[src/rtl/fpga_cfg_pkg.sv]
// Shared types and constants for the fabric configuration loader.
package fpga_cfg_pkg;

  localparam int LUT_MEM_W     = 33;
  localparam int CFG_WORD_W    = 32;
  localparam int DEF_NUM_LUTS  = 24;
  localparam int DEF_NUM_CELLS = 17;

  typedef enum logic [2:0] {
    IDLE,
    LOAD_LUT,
    LOAD_CELL,
    CHECK,
    DONE,
    ERROR
  } cfg_state_e;

  // Index width covering the larger of the two target groups (never below 1 bit).
  function automatic int idx_width(input int a, input int b);
    int m;
    m = (a > b) ? a : b;
    return (m > 1) ? $clog2(m) : 1;
  endfunction

endpackage

[src/rtl/cfg_checksum_acc.sv]
// Running mod-2^32 sum of accepted configuration words, compared against the trailing word.
import fpga_cfg_pkg::*;

module cfg_checksum_acc (
  input  logic                  i_clock,
  input  logic                  i_reset,
  input  logic                  i_clear,
  input  logic                  i_add,
  input  logic [CFG_WORD_W-1:0] i_word,
  output logic                  o_match
);

  logic [CFG_WORD_W-1:0] r_sum;

  always_ff @(posedge i_clock or posedge i_reset) begin
    if (i_reset) begin
      r_sum <= '0;
    end else if (i_clear) begin
      r_sum <= '0;
    end else if (i_add) begin
      r_sum <= r_sum + i_word;
    end
  end

  assign o_match = (r_sum == i_word);

endmodule

[src/rtl/fpga_config_loader.sv]
// Streams configuration words into fabric LUT memories and cell registers,
// then validates the load against a trailing checksum word.
import fpga_cfg_pkg::*;

module fpga_config_loader #(
  parameter int NUM_LUTS   = DEF_NUM_LUTS,
  parameter int NUM_CELLS  = DEF_NUM_CELLS,
  parameter int CELL_CFG_W = 32
) (
  input  logic                              i_clock,
  input  logic                              i_reset,
  input  logic                              i_cfg_start,
  input  logic [CFG_WORD_W-1:0]             i_cfg_data,
  input  logic                              i_cfg_valid,
  output logic                              o_cfg_ready,
  output logic [NUM_LUTS*LUT_MEM_W-1:0]     o_lut_mem,
  output logic [NUM_CELLS*CELL_CFG_W-1:0]   o_cell_cfg,
  output logic                              o_cfg_done,
  output logic                              o_cfg_error,
  output logic                              o_fabric_en
);

  localparam int IDX_W = idx_width(NUM_LUTS, NUM_CELLS);

  cfg_state_e       r_state;
  cfg_state_e       w_state_next;
  logic [IDX_W-1:0] r_idx;
  logic             r_ready;
  logic             r_done;
  logic             r_error;

  logic w_accept;
  logic w_clear;
  logic w_add;
  logic w_lut_we;
  logic w_cell_we;
  logic w_last_lut;
  logic w_last_cell;
  logic w_match;

  assign w_accept    = i_cfg_valid && r_ready;
  assign w_last_lut  = (r_idx == IDX_W'(NUM_LUTS - 1));
  assign w_last_cell = (r_idx == IDX_W'(NUM_CELLS - 1));

  cfg_checksum_acc u_checksum (
    .i_clock (i_clock),
    .i_reset (i_reset),
    .i_clear (w_clear),
    .i_add   (w_add),
    .i_word  (i_cfg_data),
    .o_match (w_match)
  );

  always_ff @(posedge i_clock or posedge i_reset) begin
    if (i_reset) begin
      r_state <= IDLE;
    end else begin
      r_state <= w_state_next;
    end
  end

  always_comb begin
    w_state_next = r_state;
    w_clear      = 1'b0;
    w_add        = 1'b0;
    w_lut_we     = 1'b0;
    w_cell_we    = 1'b0;
    case (r_state)
      IDLE, DONE, ERROR: begin
        if (i_cfg_start) begin
          w_state_next = LOAD_LUT;
          w_clear      = 1'b1;
        end
      end
      LOAD_LUT: begin
        if (w_accept) begin
          w_lut_we = 1'b1;
          w_add    = 1'b1;
          if (w_last_lut) w_state_next = LOAD_CELL;
        end
      end
      LOAD_CELL: begin
        if (w_accept) begin
          w_cell_we = 1'b1;
          w_add     = 1'b1;
          if (w_last_cell) w_state_next = CHECK;
        end
      end
      CHECK: begin
        if (w_accept) w_state_next = w_match ? DONE : ERROR;
      end
      default: w_state_next = IDLE;
    endcase
  end

  // Status flags are registered from the next state so they line up with r_state.
  always_ff @(posedge i_clock or posedge i_reset) begin
    if (i_reset) begin
      r_idx   <= '0;
      r_ready <= 1'b0;
      r_done  <= 1'b0;
      r_error <= 1'b0;
    end else begin
      if (w_clear) begin
        r_idx <= '0;
      end else if (w_lut_we) begin
        r_idx <= w_last_lut ? '0 : r_idx + 1'b1;
      end else if (w_cell_we) begin
        r_idx <= w_last_cell ? '0 : r_idx + 1'b1;
      end
      r_ready <= (w_state_next == LOAD_LUT) || (w_state_next == LOAD_CELL) ||
                 (w_state_next == CHECK);
      r_done  <= (w_state_next == DONE);
      r_error <= (w_state_next == ERROR);
    end
  end

  genvar gi;
  generate
    for (gi = 0; gi < NUM_LUTS; gi++) begin : g_lut
      logic [LUT_MEM_W-1:0] r_mem;
      always_ff @(posedge i_clock or posedge i_reset) begin
        if (i_reset) begin
          r_mem <= '0;
        end else if (w_lut_we && (r_idx == IDX_W'(gi))) begin
          r_mem <= {1'b0, i_cfg_data};
        end
      end
      assign o_lut_mem[gi*LUT_MEM_W +: LUT_MEM_W] = r_mem;
    end

    for (gi = 0; gi < NUM_CELLS; gi++) begin : g_cell
      logic [CELL_CFG_W-1:0] r_cfg;
      always_ff @(posedge i_clock or posedge i_reset) begin
        if (i_reset) begin
          r_cfg <= '0;
        end else if (w_cell_we && (r_idx == IDX_W'(gi))) begin
          r_cfg <= CELL_CFG_W'(i_cfg_data);
        end
      end
      assign o_cell_cfg[gi*CELL_CFG_W +: CELL_CFG_W] = r_cfg;
    end
  endgenerate

  assign o_cfg_ready = r_ready;
  assign o_cfg_done  = r_done;
  assign o_cfg_error = r_error;
  assign o_fabric_en = r_done;

endmodule

[config.mk]
export PLATFORM = ihp-sg13g2
export DESIGN_NAME = fpga_config_loader
export DESIGN_NICKNAME = d
export VERILOG_FILES = /design/src/rtl/fpga_cfg_pkg.sv /design/src/rtl/cfg_checksum_acc.sv /design/src/rtl/fpga_config_loader.sv
export SDC_FILE = /design/constraint.sdc
export NUM_CORES = 2
export LEC_CHECK = 0
export ABC_AREA = 1
export ABC_CLOCK_PERIOD_IN_PS = 38700
export CAP_MARGIN = 40
export CORE_MARGIN = 35
export CORE_UTILIZATION = 45
export CTS_BUF_LIST = sg13g2_buf_16
export CTS_CLUSTER_SIZE = 7
export DETAILED_ROUTE_END_ITERATION = 8
export DONT_BUFFER_PORTS = 1
export GPL_ROUTABILITY_DRIVEN = 0
export GPL_TIMING_DRIVEN = 0
export MAX_ROUTING_LAYER = Metal4
export RECOVER_POWER = 25
export SYNTH_ARGS = -nofsm -noshare
export SYNTH_HDL_FRONTEND = slang
export SYNTH_HIERARCHICAL = 1
export SYNTH_SLANG_ARGS = --single-unit
export TNS_END_PERCENT = 10
[constraint.sdc]
create_clock -name i_clock -period 38.7 [get_ports i_clock]
set_clock_uncertainty 0.05 [all_clocks]
set_input_delay 7.74 -clock i_clock [delete_from_list [all_inputs] [get_ports i_clock]]
set_output_delay 7.74 -clock i_clock [all_outputs]
set_load 0.02 [all_outputs]
======== After elaboration in Yosys (flattened, before gate mapping) ========
Index checks and enable logic that the tools add are counted.
word-level totals
  bits in registers ....................... 1,355
  bits of input ports ..................... 36
operators by class
  add/subtract/negate cells ............... 2
  equal/unequal tests ..................... 34
  multiplexer cells ....................... 21
  reductions and logical operators ........ 50
operator list
  kind                                           count
  2-to-1 mux 32 bit                              2
  logical AND 1 bit                              42
  == test 5 x 4 -> 1 bit, second input constant  8
  == test 5 bit, second input constant           8
  adder 32 bit                                   1
  == test 32 bit                                 1
  2-to-1 mux 5 bit                               5
  == test 5 x 3 -> 1 bit, second input constant  4
  2-to-1 mux 3 bit                               6
  == test 3 x 2 -> 1 bit, second input constant  4
  == test 3 bit, second input constant           4
  one-hot mux 3 bit (4 select lines)             1
  == test 5 x 2 -> 1 bit, second input constant  2
  2-to-1 mux 1 bit                               7
  == test 3 x 1 -> 1 bit, second input constant  2
  adder 5 x 1 -> 5 bit, second input constant    1
  == test 5 x 1 -> 1 bit, second input constant  1
  zero test 5 bit                                1
  zero test 3 bit                                1
  nonzero test 3 bit                             1
  OR reduction 3 bit                             1
  logical OR 1 bit                               2
  nonzero test 2 bit                             1
  OR reduction 2 bit                             1

======== Depth between registers and ports, before layout ========
  word-level depth ........................ 7
  depth in mapped cells ................... 36
  depth with buffers taken out ............ 36

======== Hierarchy ========
Netlist, hierarchy kept.
by module, submodules not included
  module              instances  cells each  area each (sq um)
  fpga_config_loader  1          4,576       94,597.4
  cfg_checksum_acc    1          413         4,775.5

======== Least setup slack after synthesis ========
No wires, ideal clock.
  kind .................................... input to register
  start point ............................. in i_cfg_data[0]
  end point ............................... reg u_checksum.r_sum[31]
  library setup time ...................... 0.117 ns
  arrival time ............................ 9.550 ns
  required time ........................... 38.533 ns
  path slack .............................. 28.983 ns
  stages on the path ...................... 36
  buffers on the path ..................... 0
  path through ............................ nand2_2 o21ai_1 nand2_2 nand3_1 nand3_1 nand2_2 nand2_2 nand2_1 nand3_1 nand2_2 nand2_2 nand2_2 nand2_2 nand2_2 nand2_2 nand2_2 nand2_2 nand2_2 nand2_2 nand2_2 nand2_2 nand2_2 nand2_2 nand2_2 nand2_2 nand2_2 nand2_2 nand2_2 nand3_1 nand2_1 nand2_2 nand2_1 nand2_1 nand2_1 nand3_1 nand2_1
between the ends
  word-level cells in the longest chain between the ends .. 3
ends and longest elaborated chain
  element               RTL line                  text
  from (decl)           fpga_config_loader.sv:13  input logic [CFG_WORD_W-1:0] i_cfg_data,
  adder 32 bit          cfg_checksum_acc.sv:21    r_sum <= r_sum + i_word;
  2-to-1 mux 32 bit     cfg_checksum_acc.sv:20    end else if (i_add) begin
  2-to-1 mux 32 bit     cfg_checksum_acc.sv:18    end else if (i_clear) begin
  to (signal assigned)  cfg_checksum_acc.sv:21
  to (decl)             cfg_checksum_acc.sv:13    logic [CFG_WORD_W-1:0] r_sum;
No other way between the ends. The select of a mux whose other input is x is not followed.
A chain may end at the register's enable or synchronous reset.

======== Worst setup path after layout ========
  start point ............................. in i_cfg_valid
  end point ............................... reg u_checksum.r_sum[28]
between the ends
  word-level cells in the longest chain between the ends .. 4
ends and longest elaborated chain
  element                       RTL line                                            text
  from (decl)                   fpga_config_loader.sv:14                            input logic i_cfg_valid,
  logical AND 1 bit             fpga_config_loader.sv:41                            assign w_accept = i_cfg_valid && r_ready;
  2-to-1 mux 1 bit              fpga_config_loader.sv:76, fpga_config_loader.sv:83
  2-to-1 mux 1 bit              --
  net w_add                     fpga_config_loader.sv:34                            logic w_add;
  nonzero test 2 bit (no line)  --
The timed path passes the listed nets, and every way through them passes these cells.

==> flow_summary.html <==
<table>
<tr><th>Metric</th><th>Value</th></tr>
<tr><th colspan="2">Outcome</th></tr>
<tr><td>Status</td><td>finished, violations left</td></tr>
<tr><td>Violated checks</td><td>max-fanout violations</td></tr>
<tr><th colspan="2">Timing</th></tr>
<tr><td>RSZ-0062 raised after global routing</td><td>no</td></tr>
<tr><td>Worst max-slew margin expressed relative to the limit</td><td>79.6%</td></tr>
<tr><td>Worst Max-Slew Pin Slew</td><td>roughly 0.51 ns</td></tr>
<tr><td>Total Negative Setup Slacks</td><td>0 ns</td></tr>
<tr><td>Fmax</td><td>around 100 MHz</td></tr>
<tr><td>Pins over their fanout limit</td><td>1</td></tr>
<tr><td>Final period utilization</td><td>between 20 and 30%</td></tr>
<tr><td>Count of pins over their slew limit</td><td>0</td></tr>
<tr><td>Number of hold violations in the final report</td><td>0</td></tr>
<tr><td>Final min period</td><td>about 10 ns</td></tr>
<tr><td>Count of endpoints failing setup in the final report</td><td>0</td></tr>
<tr><th colspan="2">Clocking</th></tr>
<tr><td>CTS tree</td><td>built</td></tr>
<tr><td>Number of buffers added to fix hold violations after cts</td><td>0</td></tr>
<tr><td>Clock insertion delay at the later pin of the skew report</td><td>0.43 ns</td></tr>
<tr><td>Clock root cell</td><td>sg13g2_buf_16</td></tr>
<tr><td>Clock transition time at the flip-flop clock pins of the worst setup and hold paths</td><td>around 0.020 ns</td></tr>
<tr><td>Number of buffers created by CTS</td><td>between 200 and 250</td></tr>
<tr><td>Buffer depth of the longest clock path</td><td>4</td></tr>
<tr><td>Number of buffers inserted by post-CTS setup repair</td><td>0</td></tr>
<tr><td>Total number of H-tree levels</td><td>5</td></tr>
<tr><td>Cells resized by post-CTS repair</td><td>0</td></tr>
<tr><td>Number of clock sinks seen by CTS</td><td>1355</td></tr>
<tr><th colspan="2">Synth</th></tr>
<tr><td>Yosys warns</td><td>4</td></tr>
<tr><td>Average size of a mapped cell</td><td>19.9 µm²</td></tr>
<tr><td>Yosys reg bits</td><td>around 1400</td></tr>
<tr><td>Post-Synthesis Cells</td><td>between 4000 and 5000</td></tr>
<tr><td>Sequential element share of the synthesized area</td><td>66.8%</td></tr>
<tr><td>Netlist area before placement</td><td>a little under 100000 µm²</td></tr>
<tr><td>Count of distinct cell types in the synthesized netlist</td><td>31</td></tr>
<tr><th colspan="2">Finish</th></tr>
<tr><td>Signed area change from the synthesized netlist to the final layout</td><td>16.1%</td></tr>
<tr><td>Most used cells in the layout excluding fill and tap cells</td><td>1455 x sg13g2_nand2_1, 1355 x sg13g2_dfrbpq_1, 1354 x sg13g2_o21ai_1</td></tr>
<tr><td>Post-route standard cell area excluding fillers</td><td>around 120000 µm²</td></tr>
<tr><td>Most frequent standard cell in the layout excluding fill and tap cells</td><td>sg13g2_nand2_1</td></tr>
<tr><td>Fraction of layout instances using a drive strength above 1</td><td>between 10 and 15%</td></tr>
<tr><td>Fin nets</td><td>a little under 6000</td></tr>
<tr><th colspan="2">GRT</th></tr>
<tr><td>Largest net degree at the start of global routing</td><td>17</td></tr>
<tr><td>Sum of overflow across all layers after global routing</td><td>0</td></tr>
<tr><td>Routing layer with the top usage in global route</td><td>Metal2</td></tr>
<tr><td>Via count of the first global-routing pass</td><td>41744</td></tr>
<tr><td>Metal2 Use GR</td><td>32.9%</td></tr>
<tr><td>Global routing usage on Metal4</td><td>less than 1%</td></tr>
<tr><td>GRT Total Usage</td><td>a little over a fifth</td></tr>
<tr><td>Number of antenna violations at the first check in global routing</td><td>3</td></tr>
<tr><td>Metal3 capacity usage during global routing</td><td>around 28%</td></tr>
<tr><td>Wire length of the first global-routing pass</td><td>around 460000 µm</td></tr>
<tr><th colspan="2">Critical path</th></tr>
<tr><td>Required time at the endpoint of the critical path</td><td>between 30 and 40 ns</td></tr>
<tr><td>Crit start category</td><td>input port</td></tr>
<tr><td>Highest-delay cell along the critical path</td><td>sg13g2_dlygate4sd3_1</td></tr>
<tr><td>Type of the setup path with the least slack</td><td>in2reg</td></tr>
<tr><td>Setup crit end kind</td><td>flop</td></tr>
<tr><td>CP Depth</td><td>13</td></tr>
<tr><td>Most numerous cell on the critical path</td><td>sg13g2_buf_1</td></tr>
<tr><td>Crit-path cells</td><td>nand2_1 &gt; nor3_1 &gt; dlygate4sd3_1 &gt; buf_1 &gt; nor2_1 &gt; inv_1 &gt; nor2_1 &gt; nor2_2 &gt; buf_1 &gt; inv_1 &gt; buf_1 &gt; buf_1 &gt; o21ai_1</td></tr>
<tr><td>Maximum fanout count along the critical path</td><td>8</td></tr>
<tr><td>Slowest cell delay on critical path</td><td>0.49 ns</td></tr>
<tr><td>Buffers &amp; Inverters on Critical Path</td><td>7</td></tr>
<tr><td>Signal arrival time at the worst endpoint</td><td>around 10 ns</td></tr>
<tr><td>Category of cells accounting for the largest share of critical-path delay</td><td>buffers and inverters</td></tr>
<tr><td>Length in cells of the worst reg-to-reg path</td><td>13</td></tr>
<tr><th colspan="2">Die</th></tr>
<tr><td>Number of primary I/O pins</td><td>~1400</td></tr>
<tr><td>Die W</td><td>approximately 540 µm</td></tr>
<tr><td>Total Die Area</td><td>292000 µm²</td></tr>
<tr><td>Count of standard-cell rows</td><td>123</td></tr>
<tr><td>Area of the core</td><td>between 200000 and 250000 µm²</td></tr>
<tr><td>Die Y-Extent</td><td>about 540 µm</td></tr>
<tr><td>Well-Tap Cells</td><td>0</td></tr>
<tr><td>Effective utilization at floorplan</td><td>between 40% and 50%</td></tr>
<tr><th colspan="2">Detailed routing</th></tr>
<tr><td>Detailed-route wire length</td><td>359000 µm</td></tr>
<tr><td>Detailed-route wire length per cell</td><td>~61 µm</td></tr>
<tr><td>Remaining routing DRC violations</td><td>0</td></tr>
<tr><td>Total number of vias</td><td>43850</td></tr>
<tr><td>Final antenna-violating net count</td><td>0</td></tr>
<tr><td>Drt via density</td><td>roughly 7.4</td></tr>
<tr><td>Detailed-router iteration count before antenna repair</td><td>5</td></tr>
<tr><td>Count of routing violations after the opening detailed-route iteration</td><td>around 3600</td></tr>
<tr><th colspan="2">Worst hold path</th></tr>
<tr><td>Class of the worst hold path</td><td>reg2reg</td></tr>
<tr><td>Worst Hold Depth</td><td>2</td></tr>
<tr><th colspan="2">Pwr</th></tr>
<tr><td>Leakage power of the design</td><td>~7.3 µW</td></tr>
<tr><td>Maximum resistive drop on vdd</td><td>about 1.5 mV</td></tr>
<tr><td>Power density over cell area</td><td>40.4 nW/µm²</td></tr>
<tr><th colspan="2">Place</th></tr>
<tr><td>Area after detailed placement</td><td>between 100000 and 150000 µm²</td></tr>
<tr><td>Sum of net half-perimeters after detailed placement</td><td>around 300000 µm</td></tr>
<tr><td>Count of input and output buffers</td><td>0</td></tr>
<tr><th colspan="2">Run</th></tr>
<tr><td>Number of maximum-capacitance violations</td><td>0</td></tr>
</table>
state kept, by name (all words and copies together), names as in the netlist:
signal / count
g_lut.r_mem: 768
g_cell.r_cfg: 544
u_checksum/r_sum: 32
r_idx: 5
r_state: 3
o_cfg_done: 1
o_cfg_error: 1
o_cfg_ready: 1
cell families (layout without fill, tap and decap cells):
logic type / Yosys count / after routing / share of synthesized area [%]
AO/OA/AOI/OAI: 1377 / 1377 / 12.6
XOR/XNOR: 25 / 25 / 0.365
buffers and inverters: 567 / 1475 / 7.67
flip-flops: 1355 / 1355 / 66.8
other: 1 / 33 / 0.00730
AND/OR/NAND/NOR: 1664 / 1664 / 12.6
synthesized netlist by cell type:
master / instances / share of area [%]
sg13g2_nand2_1: 1454 / 11
sg13g2_dfrbpq_1: 1355 / 67
sg13g2_o21ai_1: 1354 / 12
sg13g2_buf_1: 158 / 1.2
sg13g2_buf_8: 153 / 3.6
sg13g2_buf_4: 137 / 2.0
sg13g2_inv_1: 105 / 0.58
sg13g2_nor2_1: 78 / 0.57
sg13g2_nand2_2: 56 / 0.61
sg13g2_nand3_1: 24 / 0.22
sg13g2_a21oi_1: 22 / 0.20
sg13g2_xor2_1: 14 / 0.20
sg13g2_or2_1: 13 / 0.12
sg13g2_xnor2_1: 11 / 0.16
sg13g2_nor2_2: 8 / 0.088
sg13g2_nor2b_1: 8 / 0.073
sg13g2_buf_16: 5 / 0.23
sg13g2_nand4_1: 5 / 0.055
sg13g2_nor3_2: 5 / 0.082
sg13g2_buf_2: 4 / 0.037
sg13g2_nor4_1: 4 / 0.044
sg13g2_inv_2: 3 / 0.022
sg13g2_inv_4: 2 / 0.022
sg13g2_nand2b_1: 2 / 0.018
sg13g2_nand2b_2: 2 / 0.029
sg13g2_nor3_1: 2 / 0.018
sg13g2_a21o_1: 1 / 0.013
sg13g2_and2_1: 1 / 0.0091
sg13g2_and4_1: 1 / 0.015
sg13g2_nor2b_2: 1 / 0.013
sg13g2_tielo: 1 / 0.0073
final timing paths:
path | from | end | slack (ns)
min in group asynchronous | i_reset | u_checksum/r_sum[27] | 7.60
max reg2reg | o_cfg_ready | u_checksum/r_sum[28] | 35.65
max in group asynchronous | i_reset | g_lut[10].r_mem[0] | 29.39
min reg2reg | u_checksum/r_sum[21] | u_checksum/r_sum[21] | 0.25
max | i_cfg_valid | u_checksum/r_sum[28] | 28.74
min | u_checksum/r_sum[21] | u_checksum/r_sum[21] | 0.25
tightest hold or removal path, delay by kind of cell (launching register included):
kind / cells / cell delay, ns
DFF: 1 / 0.18
and+or+nand+nor: 1 / 0.04
AOI/OAI and AO/OA: 1 / 0.04
routing by layer:
metal / wire length (µm) / part of all wire, %
Metal3: 185000 / 52
Metal4: 13200 / 3.7
Metal2: 160000 / 45
Metal5: 0 / 0
layout make-up:
type | count | area, µm²
buffer | 457 | 6860
clock buffer | 245 | 11100
timing repair buffer | 662 | 4800
antenna | 9 | 49.0
sequential | 1355 | 66400
inverter | 110 | 613
clock inverter | 1 | 10.9
fill | 11322 | 103000
tie | 24 | 174
multi-input combinational | 3066 | 25300
report_power, final:
| group | total, µW | switching [µW] | internal [µW] |
|---|---|---|---|
| sequential | 2850 | 475 | 2380 |
| combinational | 428 | 264 | 163 |
| clock | 1380 | 456 | 920 |
through the flow:
| stage | total power [µW] | instances | utilization, % | hold slack, ns | setup slack [ns] |
|---|---|---|---|---|---|
| 6_report | 4660 | 5929 | 52.8 | 0.249 | 28.74 |
| 2_1_floorplan | 3120 | 5012 | - | 0.226 | 8.57 |
| 4_1_cts | 4630 | 5920 | 52.9 | 0.251 | 29.19 |
| 3_5_place_dp | 3270 | 5674 | 47.8 | 0.242 | 28.65 |
| 3_3_place_gp | 3440 | 5012 | 45.6 | 0.237 | 0.0828 |
| 5_1_grt | 4760 | 5920 | 52.8 | 0.261 | 28.55 |
No activity file was read; power rests on OpenSTA's default activity.
